## src/rtl/decode_pkg.sv

```systemverilog
// decode_pkg: shared widths, field positions and control encodings for the decode stage
package decode_pkg;
    localparam int DW     = 19;
    localparam int IW     = 20;
    localparam int PW     = 15;
    localparam int NREG   = 19;
    localparam int RW     = 5;
    localparam int OP_LO  = 0;
    localparam int OP_HI  = 4;
    localparam int RD_LO  = 5;
    localparam int RD_HI  = 9;
    localparam int RS1_LO = 10;
    localparam int RS1_HI = 14;
    localparam int RS2_LO = 15;
    localparam int RS2_HI = 19;
    typedef enum logic [1:0] {
        CLS_R   = 2'b00,
        CLS_I   = 2'b01,
        CLS_MEM = 2'b10,
        CLS_CTL = 2'b11
    } instrClass_e;
    typedef enum logic [2:0] {
        ALU_ADD = 3'b000,
        ALU_SUB = 3'b001,
        ALU_AND = 3'b010,
        ALU_OR  = 3'b011,
        ALU_XOR = 3'b100,
        ALU_SLL = 3'b101,
        ALU_SRL = 3'b110,
        ALU_MUL = 3'b111
    } aluOp_e;
    typedef enum logic [1:0] {
        BR_NONE = 2'b00,
        BR_EQ   = 2'b01,
        BR_NE   = 2'b10,
        BR_LT   = 2'b11
    } branch_e;
    localparam logic [2:0] CTL_JMP = 3'b000;
    function automatic logic [DW-1:0] sext5(input logic [4:0] v);
        return {{(DW-5){v[4]}}, v};
    endfunction
    function automatic logic [DW-1:0] sext15(input logic [14:0] v);
        return {{(DW-15){v[14]}}, v};
    endfunction
endpackage

```

## src/rtl/decode_stage_if.sv

```systemverilog
// decode_stage_if: Decode-side inputs, W-stage writeback and the D/E register outputs
interface decode_stage_if;
    import decode_pkg::*;
    logic          RegWriteW;
    logic [IW-1:0] InstrD;
    logic [DW-1:0] ResultW;
    logic [PW-1:0] PCD;
    logic [RW-1:0] RdW;
    logic          RegWriteE;
    logic          MemWriteE;
    logic          JumpE;
    logic          ALUSrcE;
    logic          ResultSrcE;
    logic          Cant_ByteE;
    logic [1:0]    BranchE;
    logic [2:0]    ALUControlE;
    logic [DW-1:0] RD1E;
    logic [DW-1:0] RD2E;
    logic [DW-1:0] ImmExtE;
    logic [PW-1:0] PCE;
    logic [RW-1:0] RDE;
    logic [RW-1:0] RS1E;
    logic [RW-1:0] RS2E;
    modport master (
        output RegWriteW, InstrD, ResultW, PCD, RdW,
        input  RegWriteE, MemWriteE, JumpE, ALUSrcE, ResultSrcE, Cant_ByteE,
               BranchE, ALUControlE, RD1E, RD2E, ImmExtE, PCE, RDE, RS1E, RS2E
    );
    modport slave (
        input  RegWriteW, InstrD, ResultW, PCD, RdW,
        output RegWriteE, MemWriteE, JumpE, ALUSrcE, ResultSrcE, Cant_ByteE,
               BranchE, ALUControlE, RD1E, RD2E, ImmExtE, PCE, RDE, RS1E, RS2E
    );
endinterface

```

## src/rtl/decode_stage_regfile.sv

```systemverilog
// register_file: 19x19 register file, falling-edge write, two combinational reads, R0 hardwired to 0
module register_file
    import decode_pkg::*;
(
    input  logic          clk,
    input  logic          reset,
    input  logic          we,
    input  logic [RW-1:0] wa,
    input  logic [DW-1:0] wd,
    input  logic [RW-1:0] ra1,
    input  logic [RW-1:0] ra2,
    output logic [DW-1:0] rd1,
    output logic [DW-1:0] rd2
);
    logic [DW-1:0] regs [NREG];

    // Write on the falling edge so the following rising edge already sees the new value
    always_ff @(negedge clk or negedge reset) begin
        if (!reset) begin
            for (int i = 0; i < NREG; i++) regs[i] <= '0;
        end else if (we && wa != '0 && int'(wa) < NREG) begin
            regs[wa] <= wd;
        end
    end

    assign rd1 = (ra1 != '0 && int'(ra1) < NREG) ? regs[ra1] : '0;
    assign rd2 = (ra2 != '0 && int'(ra2) < NREG) ? regs[ra2] : '0;
endmodule

```

## src/rtl/decode_stage.sv

```systemverilog
// decode_stage: instruction decode, operand read and D/E pipeline register
module decode_stage
    import decode_pkg::*;
(
    input logic           clk,
    input logic           reset,
    decode_stage_if.slave bus
);
    logic [RW-1:0] rd, rs1, rs2;
    logic [2:0]    func;
    instrClass_e   cls;
    logic          regWrite, memWrite, jump, aluSrc, resultSrc, cantByte;
    branch_e       branch;
    aluOp_e        aluCtl;
    logic [DW-1:0] immExt, rd1, rd2;

    assign func = bus.InstrD[OP_HI-2:OP_LO];
    assign cls  = instrClass_e'(bus.InstrD[OP_HI:OP_HI-1]);
    assign rd   = bus.InstrD[RD_HI:RD_LO];
    assign rs1  = bus.InstrD[RS1_HI:RS1_LO];
    assign rs2  = bus.InstrD[RS2_HI:RS2_LO];

    register_file u_rf (
        .clk   (clk),
        .reset (reset),
        .we    (bus.RegWriteW),
        .wa    (bus.RdW),
        .wd    (bus.ResultW),
        .ra1   (rs1),
        .ra2   (rs2),
        .rd1   (rd1),
        .rd2   (rd2)
    );

    // Control decode and immediate selection; the rs2 and rd fields double as immediate sources
    always_comb begin
        regWrite  = 1'b0;
        memWrite  = 1'b0;
        jump      = 1'b0;
        aluSrc    = 1'b0;
        resultSrc = 1'b0;
        cantByte  = 1'b0;
        branch    = BR_NONE;
        aluCtl    = ALU_ADD;
        immExt    = '0;
        case (cls)
            CLS_R: begin
                regWrite = 1'b1;
                aluCtl   = aluOp_e'(func);
            end
            CLS_I: begin
                regWrite = 1'b1;
                aluSrc   = 1'b1;
                aluCtl   = aluOp_e'(func);
                immExt   = sext5(rs2);
            end
            CLS_MEM: begin
                aluSrc    = 1'b1;
                cantByte  = func[1];
                memWrite  = func[0];
                regWrite  = !func[0];
                resultSrc = !func[0];
                immExt    = func[0] ? sext5(rd) : sext5(rs2);
            end
            CLS_CTL: begin
                if (func == CTL_JMP) begin
                    jump   = 1'b1;
                    immExt = sext15(bus.InstrD[IW-1:RD_LO]);
                end else if (!func[2]) begin
                    branch = branch_e'(func[1:0]);
                    aluCtl = ALU_SUB;
                    immExt = sext5(rd);
                end
            end
        endcase
    end

    // D/E pipeline register; reset clears every output immediately
    always_ff @(posedge clk or negedge reset) begin
        if (!reset) begin
            bus.RegWriteE   <= 1'b0;
            bus.MemWriteE   <= 1'b0;
            bus.JumpE       <= 1'b0;
            bus.ALUSrcE     <= 1'b0;
            bus.ResultSrcE  <= 1'b0;
            bus.Cant_ByteE  <= 1'b0;
            bus.BranchE     <= '0;
            bus.ALUControlE <= '0;
            bus.RD1E        <= '0;
            bus.RD2E        <= '0;
            bus.ImmExtE     <= '0;
            bus.PCE         <= '0;
            bus.RDE         <= '0;
            bus.RS1E        <= '0;
            bus.RS2E        <= '0;
        end else begin
            bus.RegWriteE   <= regWrite;
            bus.MemWriteE   <= memWrite;
            bus.JumpE       <= jump;
            bus.ALUSrcE     <= aluSrc;
            bus.ResultSrcE  <= resultSrc;
            bus.Cant_ByteE  <= cantByte;
            bus.BranchE     <= branch;
            bus.ALUControlE <= aluCtl;
            bus.RD1E        <= rd1;
            bus.RD2E        <= rd2;
            bus.ImmExtE     <= immExt;
            bus.PCE         <= bus.PCD;
            bus.RDE         <= rd;
            bus.RS1E        <= rs1;
            bus.RS2E        <= rs2;
        end
    end
endmodule

```

## src/flat_wrapper.sv

```systemverilog
// flat-port wrapper written by rule: the top's interface ports become plain ports
module decode_stage_flat import decode_pkg::*;
  (clk, reset, bus_RegWriteW, bus_InstrD, bus_ResultW, bus_PCD, bus_RdW, bus_RegWriteE, bus_MemWriteE, bus_JumpE, bus_ALUSrcE, bus_ResultSrcE, bus_Cant_ByteE, bus_BranchE, bus_ALUControlE, bus_RD1E, bus_RD2E, bus_ImmExtE, bus_PCE, bus_RDE, bus_RS1E, bus_RS2E);
  decode_stage_if bus_i ();
  input logic clk;
  input logic reset;
  input wire logic [$bits(bus_i.RegWriteW)-1:0] bus_RegWriteW;
  input wire logic [$bits(bus_i.InstrD)-1:0] bus_InstrD;
  input wire logic [$bits(bus_i.ResultW)-1:0] bus_ResultW;
  input wire logic [$bits(bus_i.PCD)-1:0] bus_PCD;
  input wire logic [$bits(bus_i.RdW)-1:0] bus_RdW;
  output wire logic [$bits(bus_i.RegWriteE)-1:0] bus_RegWriteE;
  output wire logic [$bits(bus_i.MemWriteE)-1:0] bus_MemWriteE;
  output wire logic [$bits(bus_i.JumpE)-1:0] bus_JumpE;
  output wire logic [$bits(bus_i.ALUSrcE)-1:0] bus_ALUSrcE;
  output wire logic [$bits(bus_i.ResultSrcE)-1:0] bus_ResultSrcE;
  output wire logic [$bits(bus_i.Cant_ByteE)-1:0] bus_Cant_ByteE;
  output wire logic [$bits(bus_i.BranchE)-1:0] bus_BranchE;
  output wire logic [$bits(bus_i.ALUControlE)-1:0] bus_ALUControlE;
  output wire logic [$bits(bus_i.RD1E)-1:0] bus_RD1E;
  output wire logic [$bits(bus_i.RD2E)-1:0] bus_RD2E;
  output wire logic [$bits(bus_i.ImmExtE)-1:0] bus_ImmExtE;
  output wire logic [$bits(bus_i.PCE)-1:0] bus_PCE;
  output wire logic [$bits(bus_i.RDE)-1:0] bus_RDE;
  output wire logic [$bits(bus_i.RS1E)-1:0] bus_RS1E;
  output wire logic [$bits(bus_i.RS2E)-1:0] bus_RS2E;
  assign bus_i.RegWriteW = bus_RegWriteW;
  assign bus_i.InstrD = bus_InstrD;
  assign bus_i.ResultW = bus_ResultW;
  assign bus_i.PCD = bus_PCD;
  assign bus_i.RdW = bus_RdW;
  assign bus_RegWriteE = bus_i.RegWriteE;
  assign bus_MemWriteE = bus_i.MemWriteE;
  assign bus_JumpE = bus_i.JumpE;
  assign bus_ALUSrcE = bus_i.ALUSrcE;
  assign bus_ResultSrcE = bus_i.ResultSrcE;
  assign bus_Cant_ByteE = bus_i.Cant_ByteE;
  assign bus_BranchE = bus_i.BranchE;
  assign bus_ALUControlE = bus_i.ALUControlE;
  assign bus_RD1E = bus_i.RD1E;
  assign bus_RD2E = bus_i.RD2E;
  assign bus_ImmExtE = bus_i.ImmExtE;
  assign bus_PCE = bus_i.PCE;
  assign bus_RDE = bus_i.RDE;
  assign bus_RS1E = bus_i.RS1E;
  assign bus_RS2E = bus_i.RS2E;
  decode_stage u_core (.clk(clk), .reset(reset), .bus(bus_i));
endmodule
```

## config.mk

```make
export PLATFORM = ihp-sg13g2
export DESIGN_NAME = decode_stage_flat
export DESIGN_NICKNAME = d
export VERILOG_FILES = /design/src/rtl/decode_pkg.sv /design/src/rtl/decode_stage_if.sv /design/src/rtl/decode_stage_regfile.sv /design/src/rtl/decode_stage.sv /design/src/flat_wrapper.sv
export SDC_FILE = /design/constraint.sdc
export NUM_CORES = 1
export LEC_CHECK = 0
export ABC_AREA = 0
export BUFFER_PORTS_ARGS = -buffer_cell sg13g2_buf_2
export CAP_MARGIN = 20
export CORE_MARGIN = 20
export CORE_UTILIZATION = 60
export DETAILED_ROUTE_END_ITERATION = 6
export GPL_TIMING_DRIVEN = 0
export PLACE_DENSITY = 0.82
export SLEW_MARGIN = 15
export SYNTH_ARGS = -nofsm -noshare
export SYNTH_HDL_FRONTEND = slang
export SYNTH_SLANG_ARGS = --single-unit
export TNS_END_PERCENT = 1
```

## constraint.sdc

```tcl
create_clock -name clk -period 1.4 [get_ports clk]
set_clock_uncertainty 0.05 [all_clocks]
set_input_delay 0.28 -clock clk [delete_from_list [all_inputs] [get_ports clk]]
set_output_delay 0.28 -clock clk [all_outputs]
set_load 0.005 [all_outputs]
```

* Word level (Yosys, flattened, before mapping) *
Index checks and enable logic that the tools add are counted.

cells by class
  equality and inequality tests = 3
  reductions and logical operators = 13
  bitwise logic cells = 3
  muxes and demuxes = 28
  magnitude comparators = 7

operators with widths
  cell                                                                   count
  361-bit bitwise mux                                                    1
  19-bit binary-select mux with 5-bit select                             2
  19-bit two-way mux                                                     10
  19-bit demux with 5-bit select                                         1
  19-bit case mux with 3 select lines                                    1
  6-bit >= comparator (second input constant)                            3
  5-bit NOT with 6-bit output                                            3
  5-bit < comparator (second input constant)                             3
  5-bit nonzero test                                                     3
  1-bit two-way mux                                                      7
  6-bit by 1-bit < comparator with 1-bit output (second input constant)  1
  2-bit two-way mux                                                      3
  3-bit case mux with 2 select lines                                     1
  1-bit logical AND                                                      5
  2-bit == test (second input constant)                                  2
  2-bit OR reduction                                                     2
  3-bit zero test                                                        1
  3-bit two-way mux                                                      1
  2-bit by 1-bit == test with 1-bit output (second input constant)       1
  2-bit zero test                                                        1
  1-bit case mux with 2 select lines                                     1
  1-bit zero test                                                        1

storage, ports and cells
  logic and storage cells = 88
  input port bits = 62
  register bits = 459
  output and inout port bits = 98

* Depth between registers and ports, before layout *
Gate-level depths: netlist of run 1.

  depth after elaboration = 6
  depth in mapped cells = 9
  mapped depth without buffers = 5

* Hierarchy *
Synthesis of run 1 repeated with hierarchy kept, for this count alone.

second synthesis, totals
  cell total of the unflattened synthesis = 1,769
  area total of the unflattened synthesis = 40,514.2 sq um

modules (own cells, without submodules)
  module         sequential area each (sq um)  cells an instance  area each (sq um)  instances
  register_file  16,754.2                      1,597              35,060.4           1
  decode_stage   4,604.9                       172                5,453.8            1

==> out/metrics.cfg, run 1 <==
[floorplan]
die_h_um = 300
core.rowCount = 67
die_w_um = 300
taps = 0
core_um2 = 65600
ios = 160
start_util_pct = 61.6
dieArea_um2 = 89800

[layout]
fill_cells = 2017
drive_above_1_share_pct = 25.4
area_growth_pct = 27.8
layout.cells.non_filler = 2628
nNetsFinal = 2690
diodes = 0

[sta]
setup_viol = 408
timing.slew.headroom_pct = 80.9
tns_ps = -109940
finalMaxSlewViolations = 0
setup_ws_ps = -551
drv_fanout = 0
timing.hold.ws_ps = 31.4
final_hold_viol_count = 0
worstMarginPinSlew_ps = 479
rsz0062_at_grt = true

[cts]
cts_root_buf = buf_8
clkTransAtPathRegs_ps = 50
clock-sinks = 436
clockBufferDepth = 3
cts_buffers = 64
cts_tree = done
htreeDepth = 3
clk_latency_ps = 400

[power_and_ir_drop]
internal-power_w = 0.0292
ir_drop_v = 0.0117
swShare_pct = 24.1
clkPwrFrac_pct = 33.3
p_sw_w = 0.00930
p_comb_share_pct = 12.6
powerDensity_nw_per_um2 = 746
p_leak_nw = 1460
p_seq_share_pct = 54.1

[synth]
ys_seq_elements = 436
synth_xor_area_share_pct = 0
syn_inst = 1787
ys_seq_area_share_pct = 52.8
syn-num-nets = 1849
synth_cell_type_count = 35
muxShareOfSynthArea_pct = 23.9
syn-cell-area_um2 = 40500
synth-compound-area-share_pct = 9.29
synth_comb_area_leader = multiplexers
synth_warnings = 1
syn_area_per_cell_um2 = 22.6
synth-simple-area-share_pct = 6.79

[placed_design]
gp_congestion = 0.529
port_buffers = 134
place_inst = 2171
dp_hpwl_um = 89800
pre_cts_ws_ps = -1430

[setup_path]
cp.required_ps = 1550
cp-end-kind = flop
r2r-end = u_core.bus.RD2E[10]
arrival_ps = 2100
crit_path_max_incr_delay_ps = 300
crit_path_frequent_cell = o21ai_1
r2r_start = u_core.u_rf.regs[162]
r2r_setup_slack_ps = -550
slowest_stage = nand3_1
worstSetupPathType = reg2reg
worst-path-max-fanout = 3
r2r_cells = 5
startpoint_type = flop
cp_cell_sequence = nand2b_1 -> o21ai_1 -> a22oi_1 -> nand3_1 -> o21ai_1

[drt]
vias = 21300
routedWlPerCell_um = 51.4
drt-initial-drc-count = 3165
ant_nets = 0
route.detailed.drc = 0
finalWirelength_um = 135000
viasPerCell = 8.09
dr.pass1.iters = 5

[grt]
grt_max_degree = 9
antenna_found_initial = 0
grtUsageTotal_pct = 18.4
grt_overflow_total = 0
grt_pass1_vias = 19600
grt_pass1_wl_um = 181000

[worst_hold_path]
hold-path-cell-count = 2
min_from = bus_InstrD[3]
hold_end = u_core.bus.RegWriteE
min_path_type = in2reg

[run]
max_cap_violations = 0

[status]
failed_checks = negative setup slack
status = finished, violations left

## worst max-delay path by stage
stage / slack, ps / endpoint / start / depth (start not counted)
2_1_floorplan: -500 / u_core.u_rf.regs[190] / bus_RegWriteW / 7
3_3_place_gp: -4950 / u_core.u_rf.regs[128] / reset / 1
3_5_place_dp: -1430 / u_core.u_rf.regs[45] / bus_RdW[3] / 9
4_1_cts: -400 / u_core.u_rf.regs[192] / bus_RegWriteW / 10
5_1_grt: -550 / u_core.bus.RD2E[10] / u_core.u_rf.regs[162] / 5
6_report: -550 / u_core.bus.RD2E[10] / u_core.u_rf.regs[162] / 5
## timing repair
item,4_1_cts,5_1_grt
endpoints found under the setup margin,725,500
hold endpoints to repair,30,0
setup buffers,12,9
pin swaps,55,25
hold buffers,30,0
resized for setup,431,89
## worst max-delay path, delay by kind of cell (launching register included)
| family | cells | cell delay [ps] |
|---|---|---|
| AND/OR/NAND/NOR | 2 | 400 |
| AO/OA/AOI/OAI | 3 | 370 |
| flip-flops | 1 | 240 |
## layout by cell type, fill, tap and decap left out, drive strengths merged, types with 21 or more instances in the layout
master | synthesis | layout
inv | 16 | 358
nand3 | 31 | 31
a22oi | 96 | 96
a21oi | 53 | 53
mux4 | 58 | 58
nand2 | 34 | 34
or2 | 22 | 22
dlygate4sd3 | 0 | 30
mux2 | 409 | 409
nor2 | 31 | 31
nor2b | 21 | 21
a221oi | 51 | 51
nand2b | 129 | 129
o21ai | 150 | 150
dfrbpq | 436 | 436
buf | 203 | 672
## final cells by class
class | count | area [um^2] | area share [%]
Clock buffer | 65 | 2750 | 5.33
Buffer | 202 | 3130 | 6.06
Clock inverter | 343 | 1870 | 3.62
Sequential cell | 436 | 21500 | 41.6
Timing Repair Buffer | 435 | 6060 | 11.7
Inverter | 15 | 92.5 | 0.179
Multi-Input combinational cell | 1132 | 16300 | 31.5
## power by group through the flow
stage	registers (W)	clock network [W]	logic (W)
floorplan	0.0203	0.00105	0.00285
CTS	0.0206	0.0121	0.00449
global placement	0.0208	0.00105	0.00382
global route	0.0209	0.0133	0.00502
detailed placement	0.0206	0.00105	0.00421
finish	0.0209	0.0128	0.00486
## cell families after synthesis
group	after synthesis
AO/OA/AOI/OAI	360
buffers and inverters	219
flip-flops	436
multiplexers	467
AND/OR/NAND/NOR	305
## cell usage after synthesis
cell type,number,share of area (%)
nand3_1,31,0.70
nor2_1,28,0.50
mux2_1,400,18
nor2b_2,2,0.063
buf_4,40,1.4
or3_1,6,0.19
or2_1,22,0.49
nand4_1,9,0.24
nand2_1,33,0.59
nand3b_1,2,0.063
nor3_2,2,0.081
dfrbpq_1,436,53
nor3_1,4,0.090
a21oi_2,1,0.036
a22oi_1,96,2.6
mux4_1,58,5.5
o21ai_1,150,3.4
nand2b_2,2,0.072
nor2_2,3,0.081
or3_2,1,0.036
buf_1,62,1.1
buf_8,49,2.9
a221oi_1,51,1.8
and2_1,13,0.29
nor2b_1,19,0.43
a21o_1,10,0.31
buf_2,47,1.1
inv_2,3,0.054
nand2_2,1,0.027
inv_4,1,0.027
a21oi_1,52,1.2
buf_16,5,0.56
nand2b_1,127,2.8
inv_1,12,0.16
mux2_2,9,0.44
## per-stage QoR
stage	total power [W]	util, %	area (um^2)
4_1_cts	0.0372	77.8	51100
3_3_place_gp	0.0257	63.5	41700
5_1_grt	0.0393	78.7	51700
2_1_floorplan	0.0242	-	40500
3_5_place_dp	0.0259	66.2	43500
6_report	0.0385	78.7	51700
## state kept, by name (all words and copies together), names as in the netlist, 2 cells and up
register	flops
u_core.bus.PCE	15
u_core.u_rf.regs	342
u_core.bus.RDE	5
u_core.bus.ImmExtE	15
u_core.bus.RD1E	19
u_core.bus.RS1E	5
u_core.bus.RD2E	19
u_core.bus.RS2E	5
u_core.bus.ALUControlE	3
u_core.bus.BranchE	2
## routing by layer
metal / share of wire (%) / track usage, % / wire [um] / vias up
Metal1: - / - / - / 8612
Metal2: 40 / 42.1 / 53800 / 9928
Metal3: 40 / 26.8 / 54000 / 2493
Metal4: 19 / 6.28 / 25100 / 233
Metal5: 1.7 / 0.619 / 2290 / -
(Power assumes the default switching activity.)
==> run 2, diff against run 1 <==
--- a/config.mk
+++ b/config.mk
@@ -9,10 +9,10 @@
 export BUFFER_PORTS_ARGS = -buffer_cell sg13g2_buf_2
 export CAP_MARGIN = 20
 export CORE_MARGIN = 20
-export CORE_UTILIZATION = 60
+export CORE_UTILIZATION = 64
 export DETAILED_ROUTE_END_ITERATION = 6
 export GPL_TIMING_DRIVEN = 0
-export PLACE_DENSITY = 0.82
+export PLACE_DENSITY = 0.87
 export SLEW_MARGIN = 15
 export SYNTH_ARGS = -nofsm -noshare
 export SYNTH_HDL_FRONTEND = slang
==> constraint.sdc (replaced) <==
create_clock -name clk -period 2.4 [get_ports clk]
set_clock_uncertainty 0.05 [all_clocks]
set_input_delay 0.48 -clock clk [delete_from_list [all_inputs] [get_ports clk]]
set_output_delay 0.48 -clock clk [all_outputs]
set_load 0.005 [all_outputs]
==> out/metrics.cfg, run 2 (synthesized netlist as in run 1, its figures left out) <==
[cts]
cts_tree = done  ; unchanged
clk_latency_ps = 430  ; was 400 ps
htreeDepth = 3  ; unchanged
cts_root_buf = buf_8  ; unchanged
cts_buffers = 64  ; unchanged
clockBufferDepth = 3  ; unchanged
cts_hold_buf = 0  ; was 30
clkTransAtPathRegs_ps = 30  ; was 50 ps
clock-sinks = 436  ; unchanged

[sta]
timing.hold.ws_ps = 146  ; was 31.4 ps
setup_ws_ps = -253  ; was -551 ps
final_hold_viol_count = 0  ; unchanged
setup_viol = 314  ; was 408
timing.slew.headroom_pct = 78.5  ; was 80.9%
tns_ps = -29880  ; was -109940 ps
drv_fanout = 0  ; unchanged
rsz0062_at_grt = true  ; unchanged
finalMaxSlewViolations = 0  ; unchanged
worstMarginPinSlew_ps = 540  ; was 479 ps

[grt]
grtUsageTotal_pct = 20.9  ; was 18.4%
grt_pass1_vias = 20400  ; was 19600
busiest_layer = Metal2  ; unchanged
grt_pass1_wl_um = 193000  ; was 181000 um
use_metal2_pct = 46.9  ; was 42.1%
grt_overflow_total = 0  ; unchanged
use_metal3_pct = 29.4  ; was 26.8%
grt_max_degree = 9  ; unchanged
grt_use_metal4_pct = 9.96  ; was 6.28%
antenna_found_initial = 0  ; unchanged

[placed_design]
gp_congestion = 0.565  ; was 0.529
port_buffers = 134  ; unchanged
dp_hpwl_um = 90400  ; was 89800 um

[power_and_ir_drop]
powerDensity_nw_per_um2 = 454  ; was 746 nW/um^2
p_total_w = 0.0228  ; was 0.0385 W
ir_drop_v = 0.0118  ; was 0.0117 V
p_leak_nw = 1280  ; was 1460 nW

[drt]
route.detailed.drc = 24  ; was 0
vias = 23200  ; was 21300
dr.pass1.iters = 7  ; was 5
ant_nets = 0  ; unchanged
viasPerCell = 8.91  ; was 8.09
finalWirelength_um = 152000  ; was 135000 um
routedWlPerCell_um = 58.4  ; was 51.4 um
drt-initial-drc-count = 3920  ; was 3165

[floorplan]
die_h_um = 291  ; was 300 um
start_util_pct = 65.6  ; was 61.6%
taps = 0  ; unchanged
dieArea_um2 = 84900  ; was 89800 um^2
die_w_um = 291  ; was 300 um
core.rowCount = 65  ; was 67
core_um2 = 61700  ; was 65600 um^2
ios = 160  ; unchanged

[layout]
nNetsFinal = 2668  ; was 2690
largest_reg_flops = 342  ; unchanged
area_growth_pct = 24.4  ; was 27.8%
largestRegisters = u_core.u_rf.regs: 342 flops, u_core.bus.RD1E: 19 flops, u_core.bus.RD2E: 19 flops  ; unchanged
final_cell_mix = dfrbpq_1, mux2_1, inv_1  ; was mux2_1, dfrbpq_1, inv_1
ff_latch_area_um2 = 21400  ; was 21500 um^2
fill_cells = 1645  ; was 2017
final_common_cell = dfrbpq_1  ; was mux2_1
diodes = 0  ; unchanged
regMostFlops = u_core.u_rf.regs  ; unchanged
drive_above_1_share_pct = 19.3  ; was 25.4%
multi_input_area_um2 = 16200  ; was 16300 um^2

[setup_path]
crit_family = buffers and inverters  ; was simple AND/OR/NAND/NOR gates
cp_cell_sequence = buf_16 -> nor2b_2 -> buf_1 -> nand3_1 -> buf_4 -> nor3_2 -> buf_8 -> buf_16 -> buf_16 -> buf_16 -> mux2_1  ; was nand2b_1 -> o21ai_1 -> a22oi_1 -> nand3_1 -> o21ai_1
path_buf_inv = 7  ; was 0
crit_path_max_incr_delay_ps = 160  ; was 300 ps
cp.required_ps = 1410  ; was 1550 ps
worstSetupPathType = in2reg  ; was reg2reg
startpoint_type = primary input  ; was flop
worst-path-max-fanout = 8  ; was 3
arrival_ps = 1660  ; was 2100 ps
cp-end-kind = flop  ; unchanged
slowest_stage = mux2_1  ; was nand3_1
crit_path_frequent_cell = buf_16  ; was o21ai_1

[run]
max_cap_violations = 0  ; unchanged

[worst_hold_path]
min_path_type = in2reg  ; unchanged

[status]
failed_checks = design-rule violations, negative setup slack  ; was negative setup slack
status = finished, violations left  ; unchanged

## run 2: final timing paths
check | endpoint | slack (ps) | cells past startpoint | from
worst max-delay path | u_core.u_rf.regs[114] | -250 | 11 | bus_RegWriteW
worst min-delay path | u_core.bus.PCE[0] | 150 | 1 | bus_PCD[0]
worst max register to register | u_core.bus.RD1E[7] | -150 | 5 | u_core.u_rf.regs[45]
worst min register to register | u_core.u_rf.regs[58] | 280 | 1 | u_core.u_rf.regs[58]
max in group asynchronous | u_core.u_rf.regs[282] | -40 | 4 | reset
min in group asynchronous | u_core.bus.RS1E[0] | 680 | 3 | reset
## run 2: cell type report
class / instances / area share (%)
flip-flops and latches: 436 / 42.5
repair buffers: 412 / 9.72
plain buffers: 203 / 6.16
clock inverters: 343 / 3.72
inverters: 15 / 0.184
multi-input cells: 1132 / 32.2
clock buffers: 65 / 5.47
## run 2: power breakdown
part	total, W	internal [W]	switching, W
logic	0.00289	0.00142	0.00148
registers	0.0122	0.0114	0.000795
clock network	0.00776	0.00411	0.00365
total	0.0228	0.0169	0.00592
## run 2: worst register-to-register path, delay by kind of cell (launching register included)
kind,cells,stage delay (ps)
AOI/OAI and AO/OA,4,740
DFF,1,210
and+or+nand+nor,1,150
## run 2: routing by layer
metal | wire length (um) | part of all wire (%)
Metal5 | 3570 | 2.3
Metal2 | 55600 | 37
Metal4 | 35700 | 23
Metal3 | 57400 | 38
## run 2: what timing repair did
action	CTS	global route
setup buffers	16	13
resized for setup	194	77
hold endpoints to repair	0	0
pin swaps	9	11
endpoints found under the setup margin	497	279
## run 2: through the flow
| step | std cells | area, um^2 | setup WS [ps] | util [%] |
|---|---|---|---|---|
| final | 2606 | 50300 | -253 | 81.6 |
| after global routing | 2606 | 50300 | -260 | 81.6 |
| after global placement | 1921 | 41700 | -4620 | 67.6 |
| after floorplan | 1787 | 40500 | -200 | - |
| after detailed placement | 2170 | 43500 | -1120 | 70.5 |
| after CTS | 2593 | 49700 | -111 | 80.7 |
